<file path="src/rtl/fv_fifo_pkg.sv">
// fv_fifo_pkg: shared defaults and width helpers for the multi-channel FV FIFO.
package fv_fifo_pkg;
  localparam int DEF_NUM_CH    = 4;
  localparam int DEF_WIDTH     = 32;
  localparam int DEF_DEPTH     = 8;
  localparam int DEF_AF_THRESH = 6;
  localparam int DEF_AE_THRESH = 1;
  function automatic int addr_w(input int depth);
    return $clog2(depth);
  endfunction
  // one extra pointer bit tells full from empty when the address bits match
  function automatic int ptr_w(input int depth);
    return $clog2(depth) + 1;
  endfunction
  function automatic bit params_ok(input int num_ch, input int depth, input int af, input int ae);
    return num_ch >= 1 && depth >= 2 && (depth & (depth - 1)) == 0 &&
           af >= 1 && af <= depth && ae >= 0 && ae < depth;
  endfunction
endpackage

</file>
<file path="src/rtl/fv_fifo_channel.sv">
// fv_fifo_channel: one FIFO lane with pointers, flags, sticky errors and register-array storage.
module fv_fifo_channel
  import fv_fifo_pkg::*;
#(
  parameter int WIDTH     = DEF_WIDTH,
  parameter int DEPTH     = DEF_DEPTH,
  parameter int AF_THRESH = DEF_AF_THRESH,
  parameter int AE_THRESH = DEF_AE_THRESH,
  localparam int AW       = addr_w(DEPTH)
) (
  input  logic             clk,
  input  logic             rst,
  input  logic             winc,
  input  logic [WIDTH-1:0] wdata,
  input  logic             rinc,
  input  logic             flush,
  output logic [WIDTH-1:0] rdata,
  output logic             rvalid,
  output logic             wfull,
  output logic             rempty,
  output logic             almost_full,
  output logic             almost_empty,
  output logic [AW:0]      count,
  output logic             overflow,
  output logic             underflow
);
  localparam logic [AW:0] AF_C = (AW+1)'(AF_THRESH);
  localparam logic [AW:0] AE_C = (AW+1)'(AE_THRESH);
  logic [AW:0]      wr_ptr_q, wr_ptr_d, rd_ptr_q, rd_ptr_d;
  logic [WIDTH-1:0] mem_q [DEPTH];
  logic [WIDTH-1:0] rdata_q, rdata_d;
  logic             rvalid_q, rvalid_d, ovf_q, ovf_d, unf_q, unf_d;
  logic             wr_en, rd_en;
  assign count        = wr_ptr_q - rd_ptr_q;
  assign rempty       = wr_ptr_q == rd_ptr_q;
  assign wfull        = (wr_ptr_q[AW] != rd_ptr_q[AW]) && (wr_ptr_q[AW-1:0] == rd_ptr_q[AW-1:0]);
  assign almost_full  = count >= AF_C;
  assign almost_empty = count <= AE_C;
  // flags are from start-of-cycle state, so a read never frees a slot for a same-cycle write
  assign wr_en = winc && !wfull && !flush;
  assign rd_en = rinc && !rempty && !flush;
  always_comb begin
    wr_ptr_d = flush ? '0 : wr_ptr_q + {{AW{1'b0}}, wr_en};
    rd_ptr_d = flush ? '0 : rd_ptr_q + {{AW{1'b0}}, rd_en};
    rdata_d  = rd_en ? mem_q[rd_ptr_q[AW-1:0]] : '0;
    rvalid_d = rd_en;
    ovf_d    = !flush && (ovf_q || (winc && wfull));
    unf_d    = !flush && (unf_q || (rinc && rempty));
  end
  always_ff @(posedge clk) begin
    if (!rst) begin
      wr_ptr_q <= '0;
      rd_ptr_q <= '0;
      rdata_q  <= '0;
      rvalid_q <= 1'b0;
      ovf_q    <= 1'b0;
      unf_q    <= 1'b0;
    end else begin
      wr_ptr_q <= wr_ptr_d;
      rd_ptr_q <= rd_ptr_d;
      rdata_q  <= rdata_d;
      rvalid_q <= rvalid_d;
      ovf_q    <= ovf_d;
      unf_q    <= unf_d;
    end
  end
  always_ff @(posedge clk) begin
    if (rst && wr_en) mem_q[wr_ptr_q[AW-1:0]] <= wdata;
  end
  assign rdata     = rdata_q;
  assign rvalid    = rvalid_q;
  assign overflow  = ovf_q;
  assign underflow = unf_q;
endmodule

</file>
<file path="src/rtl/fv_multi_sync_fifo.sv">
// fv_multi_sync_fifo: bank of NUM_CH independent synchronous FIFOs on one clock,
// with flattened per-channel ports.
module fv_multi_sync_fifo
  import fv_fifo_pkg::*;
#(
  parameter int NUM_CH    = DEF_NUM_CH,
  parameter int WIDTH     = DEF_WIDTH,
  parameter int DEPTH     = DEF_DEPTH,
  parameter int AF_THRESH = DEF_AF_THRESH,
  parameter int AE_THRESH = DEF_AE_THRESH,
  localparam int CW       = ptr_w(DEPTH)
) (
  input  logic                    clk,
  input  logic                    rst,
  input  logic [NUM_CH-1:0]       winc,
  input  logic [NUM_CH*WIDTH-1:0] wdata,
  input  logic [NUM_CH-1:0]       rinc,
  input  logic [NUM_CH-1:0]       flush,
  output logic [NUM_CH*WIDTH-1:0] rdata,
  output logic [NUM_CH-1:0]       rvalid,
  output logic [NUM_CH-1:0]       wfull,
  output logic [NUM_CH-1:0]       rempty,
  output logic [NUM_CH-1:0]       almost_full,
  output logic [NUM_CH-1:0]       almost_empty,
  output logic [NUM_CH*CW-1:0]    count,
  output logic [NUM_CH-1:0]       overflow,
  output logic [NUM_CH-1:0]       underflow
);
  if (!params_ok(NUM_CH, DEPTH, AF_THRESH, AE_THRESH)) begin : g_bad_params
    $error("fv_multi_sync_fifo: illegal NUM_CH/DEPTH/AF_THRESH/AE_THRESH");
  end
  for (genvar c = 0; c < NUM_CH; c++) begin : g_ch
    fv_fifo_channel #(
      .WIDTH(WIDTH), .DEPTH(DEPTH), .AF_THRESH(AF_THRESH), .AE_THRESH(AE_THRESH)
    ) u_ch (
      .clk         (clk),
      .rst         (rst),
      .winc        (winc[c]),
      .wdata       (wdata[c*WIDTH +: WIDTH]),
      .rinc        (rinc[c]),
      .flush       (flush[c]),
      .rdata       (rdata[c*WIDTH +: WIDTH]),
      .rvalid      (rvalid[c]),
      .wfull       (wfull[c]),
      .rempty      (rempty[c]),
      .almost_full (almost_full[c]),
      .almost_empty(almost_empty[c]),
      .count       (count[c*CW +: CW]),
      .overflow    (overflow[c]),
      .underflow   (underflow[c])
    );
  end
endmodule
</file>
<file path="config.mk">
export PLATFORM = asap7
export DESIGN_NAME = fv_multi_sync_fifo
export DESIGN_NICKNAME = d
export VERILOG_FILES = /design/src/rtl/fv_fifo_pkg.sv /design/src/rtl/fv_fifo_channel.sv /design/src/rtl/fv_multi_sync_fifo.sv
export SDC_FILE = /design/constraint.sdc
export NUM_CORES = 1
export LEC_CHECK = 0
export CORE_ASPECT_RATIO = 0.5
export CORE_MARGIN = 0.75
export CORE_UTILIZATION = 57
export CORNER = TC
export CTS_CLUSTER_DIAMETER = 10
export DETAILED_ROUTE_END_ITERATION = 10
export DONT_BUFFER_PORTS = 1
export GPL_ROUTABILITY_DRIVEN = 0
export HOLD_SLACK_MARGIN = 6.0
export PLACE_DENSITY_LB_ADDON = 0.2
export SYNTH_ARGS = -nofsm -noshare
export SYNTH_HDL_FRONTEND = slang
export SYNTH_SLANG_ARGS = --single-unit
</file>
<file path="constraint.sdc">
# times in ps, capacitances in fF
create_clock -name clk -period 315 [get_ports clk]
set_input_delay 31.5 -clock clk [delete_from_list [all_inputs] [get_ports clk]]
set_output_delay 31.5 -clock clk [all_outputs]
set_load 3 [all_outputs]
</file>
# Word level (Yosys, flattened, before mapping)
# Memories as Yosys holds them, arrays and structs flattened. A register that Yosys moved wholly into a read port is not among the register bits.
# Cells that the tools add are included.
[op_classes]
add_sub_neg = 12
magnitude_cmp = 8
eq_ne = 12
n_mux = 8
n_bitwise = 1
n_reduce_logical = 72
[op_table]
columns = ["operator", "n"]
rows = [
  ["$logic_and 1x1->1", 40],
  ["$add 4x1->4", 8],
  ["$eq 4x4->1", 4],
  ["$ge 4x3->1 const B", 4],
  ["$le 4x1->1 const B", 4],
  ["$logic_not 1->1", 16],
  ["$sub 4x4->4", 4],
  ["$eq 3x3->1", 4],
  ["$logic_or 1x1->1", 8],
  ["$mux 1", 8],
  ["$reduce_and 2->1", 4],
  ["$reduce_or 2->1", 4],
  ["$ne 1x1->1", 4],
  ["$not 1->1", 1],
]
[word_totals]
reg_bits = 44
ram_bits = 1024
input_bits = 142
out_inout_bits = 172
elab_cells = 137
memories = 4
[mem_list]
columns = ["name", "depth", "word_bits", "rd", "rd_ports_with_merged_regs", "write_ports", "line_no", "text"]
rows = [
  ["g_ch[0].u_ch.mem_q", 8, 32, 1, 1, 1, "fv_fifo_channel.sv:30", "logic [WIDTH-1:0] mem_q [DEPTH];"],
  ["g_ch[1].u_ch.mem_q", 8, 32, 1, 1, 1, "fv_fifo_channel.sv:30", ""],
  ["g_ch[2].u_ch.mem_q", 8, 32, 1, 1, 1, "fv_fifo_channel.sv:30", ""],
  ["g_ch[3].u_ch.mem_q", 8, 32, 1, 1, 1, "fv_fifo_channel.sv:30", ""],
]

# Depth between registers and ports, before layout
# Gate-level depths: netlist (run 1).
[logic_depth]
ltp_word = 8
depth_mapped = 11

# Modules after synthesis
# A second synthesis (run 1) with hierarchy kept.
[unflattened]
hier_cells = 6676
hier_area_um2 = 806.974
[by_module_without_submodules]
columns = ["mod", "n_inst", "cells_each", "area_each_um2", "seq_area_each_um2"]
rows = [
  ["fv_fifo_channel", 4, 1669, 201.743, 87.188],
]

# Worst setup path after synthesis (run 1)
# Ideal clock, no wire load.
[synth_path]
path_kind = "register to output"
startpoint = "reg g_ch[3].u_ch.rd_ptr_q[0]"
endpoint = "out almost_full[3]"
t_arrival_ps = 330.4
path_slack_ps = -46.9
path_stages_with_launch = 12
path_cell_list = "DFFHQNx1 -> BUFx6f -> BUFx2 -> BUFx2 -> OR2x2 -> FAx1 -> INVx1 -> FAx1 -> XNOR2x2 -> INVx1 -> AO21x1 -> BUFx2"
[synth_via]
elab_chain_len = 2
[synth_rtl]
columns = ["element", "line_no", "text"]
rows = [
  ["start, declared", "fv_fifo_channel.sv:29", "logic [AW:0] wr_ptr_q, wr_ptr_d, rd_ptr_q, rd_ptr_d;"],
  ["start signal, assigned", "fv_fifo_channel.sv:60", "rd_ptr_q <= rd_ptr_d;"],
  ["$sub 4x4->4", "fv_fifo_channel.sv:34", "assign count = wr_ptr_q - rd_ptr_q;"],
  ["via count[15]", "fv_multi_sync_fifo.sv:25", "output logic [NUM_CH*CW-1:0] count,"],
  ["$ge 4x3->1", "fv_fifo_channel.sv:37", "assign almost_full = count >= AF_C;"],
  ["end, declared", "fv_multi_sync_fifo.sv:23", "output logic [NUM_CH-1:0] almost_full,"],
]
# The timed path passes the listed nets, and every way through them passes these cells.

# Final worst setup path (run 1)
[layout_path]
startpoint = "reg g_ch[3].u_ch.rd_ptr_q[0]"
endpoint = "out almost_full[3]"
[layout_via]
elab_chain_len = 2
[layout_rtl]
columns = ["element", "line_no"]
rows = [
  ["$sub 4x4->4", "fv_fifo_channel.sv:34"],
  ["$ge 4x3->1", "fv_fifo_channel.sv:37"],
]
# No other way between the ends.

==> results.yml, run 1 <==
layout:
  fin_nets: 7366
  final_cell_count_no_fill: 7552
  drive_gt1_share_pct: 29.0
  antenna_cells: 0
  area_growth_pct: 11.9
global_routing:
  grt.total_usage_pct: 14.7
  grt_overflow_total: 0
  grt_pass1_vias: 54626
  grt_max_degree: 96
  grt_first_pass_wirelength_mm: 29.2
detailed_routing:
  drt-total-wl_mm: 20.2
  drt_pass1_iterations: 6
  drtAntennaViolNets: 0
  wl_per_cell_um: 2.67
  route.detailed.drc: 0
  m3_length_mm: 10.1
  m2_length_mm: 6.84
  drt_iter0_drc: 1428
  via_per_inst: 8.12
  vias: 61329
  m4WireLength_mm: 2.77
sta:
  fin_skew_ps: 13.2
  min_period_ps: 380
  layout_setup_ws_ps: -64.8
  worst_slew_pin_slew_ps: 268
  clock.fmax_ghz: 2.63
  rsz0062_at_grt: "true"
  drv_slew: 0
  setup_violations: 990
  hold_viol_final: 0
  slew_headroom_pct: 16.4
  post-route-period-util_pct: 121
clocking:
  cts.sinks: 1196
  tritoncts: "done"
  htreeDepth: 2
  clkTransAtPathRegs_ps: 19
  clkLatencyLatePin_ps: 98
  clock_path_buffers: 3
  root_buffer: "BUFx16f"
  cts_made_buffers: 55
synth:
  synth_cells: 6715
  syn_avg_cell_area_sq_um: 0.119
  synth_seq_area_share_pct: 43.5
  netlist_area_sq_um: 801
  synthFlopType: "DFFHQNx1"
  syn_nets: 6865
  netlist.area_leader.share_pct: 43.5
  synth_seq_cells: 1196
  synth_common_cells: "1207 x INVx1, 1196 x DFFHQNx1, 1087 x AO21x1"
  synth.most_common_cell: "INVx1"
  synthTopCellsByArea: "DFFHQNx1 44%, AO21x1 12%, AND3x1 8.8%, INVx1 6.6%, NAND2x1 5.9%"
  synth_top_area_cell: "DFFHQNx1"
  ys_types: 33
  ys_warn_count: 1
  async_reset_ff_share_pct: 0
outcome:
  violations: "negative setup slack"
  status: "finished with violations"
die:
  die_x_um: 54.5
  rows: 97
  pin_count: 314
  start_util_pct: 57.7
  core_sq_um: 1390
  die_y_um: 28.0
  die_area_sq_um: 1530
pwr:
  clockPowerShare_pct: 38.1
  power_frac_comb_pct: 10.6
  intPower_mw: 7.55
  leakage_nw: 991
  p_switching_mw: 2.14
  powerDensity_nw_per_um2: 10800
  vdd_drop_max_v: 0.00660
  power_switching_share_pct: 22.1
  seqPwrFrac_pct: 51.4
worst_setup_path:
  crit_chain: "OR2x2 > FAx1 > INVx1 > FAx1 > INVx1 > AO21x2"
  worst_r2r_startpoint: "g_ch[3].u_ch.rd_ptr_q[0]"
  path_buf_inv: 2
  crit_family: "adder cells"
  cp_data_required_time_ps: 284
  cp.arrival_ps: 348
  path_class: "flop to primary output"
  crit_path_end_kind: "primary output"
  r2r_cells: 7
  reg2reg_to: "g_ch[3].u_ch.rdata[15]"
  crit_path_max_fanout: 2
  crit_path_start_kind: "flop"
  r2r_slack_ps: -58
  crit_path_max_incr_delay_ps: 71
  slowest_stage: "DFFHQNx3"
worst_hold_path:
  whs_endpoint: "g_ch[1].u_ch.mem_q[2][20]"
  hold_class: "input pin to flop"
  hold_start: "winc[1]"
  hold_depth: 4
placement:
  numPlacedInstances: 6746
  dp_hpwl_mm: 11.5
  dpl_worst_slack_ps: 0.872
  port_buffers: 0
flow_run:
  cap_violations: 0
==> layout make-up <==
class	count	area, sq um
well taps	293	8.54
inverters	1218	53.8
clock inverters	10	1.18
repair buffers	1008	99.7
flip-flops and latches	1196	349
clock buffers	90	29.9
fillers	6881	491
multi-input cells	3737	354
==> worst min-delay path: stages <==
cell	delay, ps
AND2x2	21
BUFx6f	30
AND4x1	25
AO21x1	17
==> how the worst max path moves through the flow <==
stage | cells after the start | endpoint | from
after floorplan | 10 | almost_full[3] | g_ch[3].u_ch.rd_ptr_q[0]
after global placement | 7 | almost_full[3] | g_ch[3].u_ch.wr_ptr_q[0]
after detailed placement | 7 | almost_full[3] | g_ch[3].u_ch.wr_ptr_q[0]
after CTS | 7 | almost_full[0] | g_ch[0].u_ch.rd_ptr_q[1]
after global routing | 7 | almost_full[3] | g_ch[3].u_ch.wr_ptr_q[0]
final | 6 | almost_full[3] | g_ch[3].u_ch.rd_ptr_q[0]
==> power groups by stage <==
stage	clock network (mW)	logic (mW)	registers [mW]
5_1_grt	3.81	1.07	4.98
4_1_cts	3.68	1.01	4.99
6_report	3.69	1.02	4.98
3_3_place_gp	0	0.797	5.15
2_1_floorplan	0	0.748	5.13
3_5_place_dp	0	0.809	5.15
==> sequential cells by signal (all words and copies together) (netlist names) <==
| signal | flops |
|---|---|
| g_ch.u_ch.mem_q | 1024 |
| g_ch.u_ch.overflow | 4 |
| g_ch.u_ch.rd_ptr_q | 16 |
| g_ch.u_ch.rdata | 128 |
| g_ch.u_ch.rvalid | 4 |
| g_ch.u_ch.underflow | 4 |
| g_ch.u_ch.wr_ptr_q | 16 |
==> metrics by stage <==
step	util, %	hold WS [ps]	total power [mW]	cell area (sq um)	TNS [ps]
5_1_grt	64.6	7.01	9.87	896	-21343
2_1_floorplan	-	49.9	5.88	801	-15.5
3_3_place_gp	57.5	50.6	5.94	798	0
3_5_place_dp	57.5	50.8	5.96	798	0
4_1_cts	63.5	6.05	9.68	882	-5840
6_report	64.6	19.1	9.70	896	-16666
==> routing by layer <==
metal	track usage [%]	vias to the layer above	share of wire, %
M1	-	23020	-
M3	31.5	4759	50
M5	2.00	2	2.2
M2	34.6	33079	34
M7	0	-	0
M4	2.89	469	14
M6	0	0	0.0050
==> cell families (layout without fill, tap and decap cells) <==
group	count (synthesis)	count (layout)	synth area share (%)
and+or+nand+nor	1722	1722	19.5
DFF	1196	1196	43.5
adders and majority gates	8	8	0.204
xor gates and xnor gates	26	26	0.528
AOI/OAI and AO/OA	1981	1981	23.8
buffers and inverters	1782	2326	12.4
==> placed cells by master (no fill, tap or decap), types with 11 or more instances in the layout <==
master,synthesis,final
BUFx2,407,595
OA211x2,268,268
AO21x2,149,153
AND2x2,29,28
NOR2x1,16,16
NAND2x2,9,25
INVx2,11,17
AND5x1,15,15
AND4x1,204,201
BUFx24,0,58
NAND2x1,538,522
BUFx16f,0,16
OR4x1,13,12
BUFx10,0,16
BUFx3,115,197
BUFx4f,12,17
AND3x1,804,800
BUFx4,0,11
BUFx6f,26,144
AO21x1,1087,1083
DFFHQNx1,1196,1191
OA21x2,457,457
OAI21x1,17,17
INVx1,1207,1195
XOR2x2,12,12
BUFx12f,4,39
OR3x1,77,77
==> timing repair <==
item / in CTS / in global routing
resized for setup: 146 / 140
hold buffers: 579 / 0
endpoints found under the setup margin: 49 / 1080
pin swaps: 234 / 82
setup buffers: 38 / 23
hold endpoints to repair: 1194 / 0
gates cloned: 10 / 61
Power figures use the tool's default switching activity.
==> inputs of run 2 (changes only) <==
SYNTH_HIERARCHICAL = 1   (was unset)
SYNTH_MINIMUM_KEEP_SIZE = 0   (was unset)
==> run 2 against run 1 <==
Net effect:
- utilization rose by 0.88 points
- worst setup slack worse by 25 ps
- synthesized cell count is 0.58% lower
- combinational power barely moved
- highest routed layer is now M7
- sequential power shrank 1%
- die area rose by 0.73%
- critical path type unchanged
- clock-buffer cell count is 4 lower
- the flow still finishes with violations (negative setup slack)
- via count is 1.7% higher
- cell count up 0.82%
- routed wire length up 3.0%
- first-iteration DRC count down 0.35%
==> results.yml, run 2 <==
outcome:
  violations: "negative setup slack"
  status: "finished with violations"
worst_setup_path:
  cp.arrival_ps: 374
  crit_path_max_fanout: 3
  path_class: "flop to primary output"
  slowest_stage: "DFFHQNx3"
  crit_chain: "BUFx16f > INVx5 > AND2x4 > FAx1 > INVx1 > FAx1 > XNOR2x2 > OR3x1 > INVx2"
  crit_top_cell: "FAx1"
  crit_path_max_incr_delay_ps: 72
  crit_path_end_kind: "primary output"
  cp_data_required_time_ps: 284
  crit_path_start_kind: "flop"
synth:
  netlist_area_sq_um: 807
  synth_cells: 6676
  syn_avg_cell_area_sq_um: 0.121
  netlist.area_leader.share_pct: 43.2
  ys_warn_count: 36
  synthFlopType: "DFFHQNx1"
  synth_top_area_cell: "DFFHQNx1"
  synth_seq_cells: 1196
  async_reset_ff_share_pct: 0
  synth_seq_area_share_pct: 43.2
  syn_nets: 6826
  synth_common_cells: "1208 x INVx1, 1196 x DFFHQNx1, 800 x AND3x1"
  synthTopCellsByArea: "DFFHQNx1 43%, AO21x2 9.1%, AND3x1 8.7%, OA21x2 6.7%, INVx1 6.5%"
  ys_types: 28
  synth.most_common_cell: "INVx1"
die:
  pin_count: 314
  die_x_um: 54.7
  rows: 98
  die_y_um: 28.1
  die_area_sq_um: 1540
  core_sq_um: 1410
  start_util_pct: 57.3
layout:
  largest_reg_flops: 1024
  fin_nets: 7427
  antenna_cells: 0
  final_common_cell: "INVx1"
  final_cell_mix: "1199 x INVx1, 1192 x DFFHQNx1, 799 x AND3x1, 724 x AO21x2, 565 x BUFx2"
  final_cell_count_no_fill: 7614
  drive_gt1_share_pct: 38.9
  fillers: 6836
  area_growth_pct: 14.2
  final_area_sq_um: 921
sta:
  setup_tns_ps: -35517
  fin_skew_ps: 10.6
  layout_setup_ws_ps: -90.1
  rsz0062_at_grt: "true"
  hold_viol_final: 0
  worst_slew_pin_slew_ps: 211
  post-route-period-util_pct: 129
  min_period_ps: 405
  slew_headroom_pct: 33.9
  clock.fmax_ghz: 2.47
  drv_slew: 0
  setup_violations: 1167
pwr:
  vdd_drop_max_v: 0.00782
  power.total_mw: 9.46
  leakage_nw: 1080
  powerDensity_nw_per_um2: 10300
clocking:
  clock_path_buffers: 3
  clkTransAtPathRegs_ps: 18
  root_buffer: "BUFx16f"
  htreeDepth: 2
  cts.sinks: 1196
  clkLatencyLatePin_ps: 97
  cts_made_buffers: 54
  tritoncts: "done"
detailed_routing:
  drt_iter0_drc: 1423
  drt_pass1_iterations: 4
  vias: 62344
  drt-total-wl_mm: 20.8
  wl_per_cell_um: 2.73
  route.detailed.drc: 0
  drtAntennaViolNets: 0
  via_per_inst: 8.19
worst_hold_path:
  hold_class: "input pin to flop"
placement:
  dpl-instance-area_sq_um: 810
  dp_hpwl_mm: 11.9
  port_buffers: 0
  dpl_worst_slack_ps: -18.0
  numPlacedInstances: 6768
global_routing:
  grt_overflow_total: 0
  grt_max_degree: 186
  grt_pass1_vias: 54644
  grt.total_usage_pct: 14.7
  grt_first_pass_wirelength_mm: 29.3
flow_run:
  cap_violations: 0
## run 2: path summary, 6_finish.rpt
| kind | from | endpoint | slack (ps) | depth (start not counted) |
|---|---|---|---|---|
| setup reg to reg | g_ch[1].u_ch/rd_ptr_q[0] | g_ch[1].u_ch/mem_q[3][25] | -62 | 13 |
| setup / recovery | g_ch[3].u_ch/rd_ptr_q[0] | almost_empty[3] | -90 | 9 |
| hold / removal | wdata[56] | g_ch[1].u_ch/mem_q[7][24] | 18 | 5 |
| hold reg to reg | g_ch[0].u_ch/mem_q[7][10] | g_ch[0].u_ch/mem_q[7][10] | 64 | 2 |
## run 2: power by group
group | leakage (nW) | switching, mW | internal (mW)
clock | 46.2 | 1.56 | 2.00
sequential | 264 | 0.109 | 4.81
combinational | 770 | 0.408 | 0.580
total | 1080 | 2.08 | 7.38
## run 2: kinds of logic (layout without fill, tap and decap cells)
logic type / after synthesis / in the layout / synth area share, %
xor+xnor: 24 / 24 / 0.484
buf+inv: 1744 / 2386 / 12.0
fa+ha+maj: 8 / 8 / 0.202
compound gates: 1988 / 1988 / 24.9
simple gates: 1716 / 1716 / 19.2
flops: 1196 / 1196 / 43.2
## run 2: final cells by class
class,count,area (sq um),share of cell area (%)
clock buffers,86,28.2,3.06
clock inverters,11,1.30,0.141
inverters,1220,54.0,5.87
multi-input cells,3736,365,39.6
flip-flops and latches,1196,349,37.9
well taps,296,8.63,0.937
repair buffers,1069,116,12.6
## run 2: metrics by stage
stage | utilization, % | hold WS (ps)
final | 65.5 | 18.3
after global routing | 65.5 | 9.49
after CTS | 63.4 | 6.19
after detailed placement | 57.6 | 51.1
after global placement | 57.6 | 50.7
after floorplan | - | 50.0
## run 2: layer usage
layer | track usage (%) | routed length [um] | up-vias
M3 | 31.0 | 10300 | 5169
M5 | 1.95 | 436 | 10
M7 | 0 | 8 | -
M1 | - | - | 23098
M2 | 35.3 | 7050 | 33545
M4 | 2.85 | 3020 | 516
M6 | 0 | 11 | 6
## run 2: repair_timing
action | in CTS | in global routing
setup endpoints to repair | 63 | 1168
resized for setup | 145 | 331
pin swaps | 243 | 194
gates cloned | 21 | 85
hold endpoints to repair | 1196 | 0
setup buffers | 43 | 58
hold buffers | 550 | 0
## run 2: worst max-delay path: cells and delay by family (launching register included)
| family | cells | cell delay (ps) |
|---|---|---|
| DFF | 1 | 72 |
| buffers and inverters | 4 | 64 |
| and+or+nand+nor | 2 | 50 |
| adders and majority gates | 2 | 46 |
| xor gates and xnor gates | 1 | 45 |
==> inputs of run 3 (changes only) <==
ABC_AREA = 1   (was unset)
CORE_UTILIZATION = 35   (was 57)
==> run 3 against run 2 <==
Net effect:
- the flow still finishes with violations (negative setup slack)
- synthesized cell count up 4.8%
- hold slack better by 6.3 ps
- total power up 10%
- flip-flop and latch count unchanged
- register-to-register slack about the same
- non-clock buffer count up 278
- via count down 0.99%
- critical path type unchanged
- largest cell class unchanged
- highest routed layer is now M5
==> results.yml, run 3 <==
worst_setup_path:
  crit_path_end_kind: "primary output"
  crit_path_start_kind: "flop"
  path_class: "flop to primary output"
  cp.arrival_ps: 352
  cp_data_required_time_ps: 284
  crit_path_max_fanout: 3
synth:
  netlist_area_sq_um: 899
  synth_seq_area_share_pct: 38.8
  netlist.area_leader.share_pct: 38.8
  synth_top_area_cell: "DFFHQNx1"
  synthFlopType: "DFFHQNx1"
  syn_nets: 7148
  synth.most_common_cell: "AO21x1"
  ys_warn_count: 36
  synth_common_cells: "1548 x AO21x1, 1196 x DFFHQNx1, 1040 x OAI21x1"
  synthTopCellsByArea: "DFFHQNx1 39%, AO21x1 15%, OAI21x1 13%, NAND3x1 9.3%, NAND2x1 5.3%"
  synth_cells: 6998
  syn_avg_cell_area_sq_um: 0.128
  async_reset_ff_share_pct: 0
  synth_seq_cells: 1196
  ys_types: 26
die:
  die_x_um: 73.2
  pin_count: 314
  start_util_pct: 35.2
  core_sq_um: 2550
  die_y_um: 37.3
  die_area_sq_um: 2730
  rows: 132
layout:
  final_cell_count_no_fill: 8136
  final_area_sq_um: 1030
  antenna_cells: 0
  fin_nets: 7837
  area_growth_pct: 15.1
  final_cell_mix: "1544 x AO21x1, 1184 x DFFHQNx1, 1040 x OAI21x1, 825 x INVx1, 769 x BUFx2"
  final_common_cell: "AO21x1"
  drive_gt1_share_pct: 22.7
  largest_reg_flops: 1024
sta:
  worst_slew_pin_slew_ps: 267
  setup_tns_ps: -32417
  clock.fmax_ghz: 2.61
  layout_setup_ws_ps: -68.8
  min_period_ps: 384
  setup_violations: 1137
  hold_viol_final: 0
  post-route-period-util_pct: 122
  drv_slew: 0
  fin_skew_ps: 16.4
  slew_headroom_pct: 16.5
  rsz0062_at_grt: "true"
global_routing:
  grt_pass1_vias: 56184
  grt_max_degree: 131
  grt.total_usage_pct: 9.19
  grt_overflow_total: 0
  grt_first_pass_wirelength_mm: 32.0
pwr:
  vdd_drop_max_v: 0.00598
  leakage_nw: 1100
  powerDensity_nw_per_um2: 10100
detailed_routing:
  drt-total-wl_mm: 21.8
  wl_per_cell_um: 2.68
  via_per_inst: 7.59
  vias: 61729
  drtAntennaViolNets: 0
  route.detailed.drc: 0
  drt_pass1_iterations: 4
  drt_iter0_drc: 899
clocking:
  clkLatencyLatePin_ps: 106
  htreeDepth: 3
  root_buffer: "BUFx16f"
  tritoncts: "done"
  clock_path_buffers: 3
  clkTransAtPathRegs_ps: 20
  cts_made_buffers: 66
  cts.sinks: 1196
worst_hold_path:
  hold_class: "input pin to flop"
placement:
  dpl-instance-area_sq_um: 902
  dp_hpwl_mm: 13.4
  dpl_worst_slack_ps: -20.3
  numPlacedInstances: 7089
  port_buffers: 0
outcome:
  status: "finished with violations"
  violations: "negative setup slack"
flow_run:
  cap_violations: 0
run 3: cell count changes after synthesis, sizes merged, moves of 132 or more:
cell,previous run,this run
OA211,272,0
AO21,1168,1548
OR3,144,0
AND3,800,16
OA21,528,128
AOI21,0,268
NAND3,4,524
OAI21,20,1040
AND4,132,0
BUF,524,726
INV,1220,868
run 3: final timing paths:
| check | endpoint | from | depth (start not counted) | slack (ps) |
|---|---|---|---|---|
| setup / recovery | almost_empty[2] | g_ch[2].u_ch/wr_ptr_q[0] | 9 | -69 |
| hold / removal | g_ch[2].u_ch/mem_q[6][16] | wdata[80] | 6 | 25 |
| setup reg to reg | g_ch[3].u_ch/mem_q[3][4] | g_ch[3].u_ch/rd_ptr_q[1] | 14 | -63 |
| hold reg to reg | g_ch[2].u_ch/mem_q[3][15] | g_ch[2].u_ch/mem_q[3][15] | 3 | 61 |
run 3: cell families (layout without fill, tap and decap cells):
logic type | Yosys count | after routing | share of synthesized area [%]
AO/OA/AOI/OAI | 2984 | 2984 | 33.5
buffers and inverters | 1594 | 2334 | 10.9
flip-flops | 1196 | 1196 | 38.8
AND/OR/NAND/NOR | 1192 | 1192 | 16.2
XOR/XNOR | 24 | 24 | 0.438
adder cells (fa/ha/maj) | 8 | 8 | 0.182
run 3: cell type report:
cell class | instances | area, sq um
clock inverter | 25 | 4.21
clock buffer | 94 | 34.0
timing repair buffer | 1347 | 141
multi-input combinational | 4208 | 456
fill | 12152 | 1520
tap | 398 | 11.6
inverter | 868 | 38.8
sequential | 1196 | 349
run 3: report_power, final:
part	switching (mW)	total, mW	internal [mW]	leakage [nW]
clock network	1.76	4.24	2.48	58.9
logic	0.618	1.21	0.595	774
registers	0.121	4.98	4.86	263
total	2.50	10.4	7.93	1100
run 3: timing repair:
item / 4_1_cts / 5_1_grt
hold buffers: 761 / 0
endpoints found under the hold margin: 1190 / 0
cloned: 42 / 37
setup endpoints to repair: 561 / 1117
pin swaps: 51 / 57
gates resized for setup: 235 / 172
setup buffers: 48 / 45
run 3: critical path, cell delays in order (launching register included):
cell and delay [ps]:
DFFHQNx1 61, INVx2 17, NOR2x2 15, FAx1 23, INVx1 18, FAx1 25, XNOR2x2 41, INVx2 12
NOR3x1 12, BUFx3 23
run 3: stage by stage:
stage               utilization (%)  hold slack [ps]  power, mW
global placement               35.3             42.2       6.07
global route                   40.5             16.3       10.7
CTS                            39.8             6.16       10.5
finish                         40.5             24.6       10.4
floorplan                         -             47.7       6.07
detailed placement             35.3             42.5       6.07
run 3: layer usage:
metal	GRT usage [%]	routed length, um	up-vias
M6	0	0	0
M5	1.18	441	0
M2	22.0	9150	34852
M7	0	0	-
M1	-	-	24316
M4	1.17	1100	424
M3	19.9	11100	2137
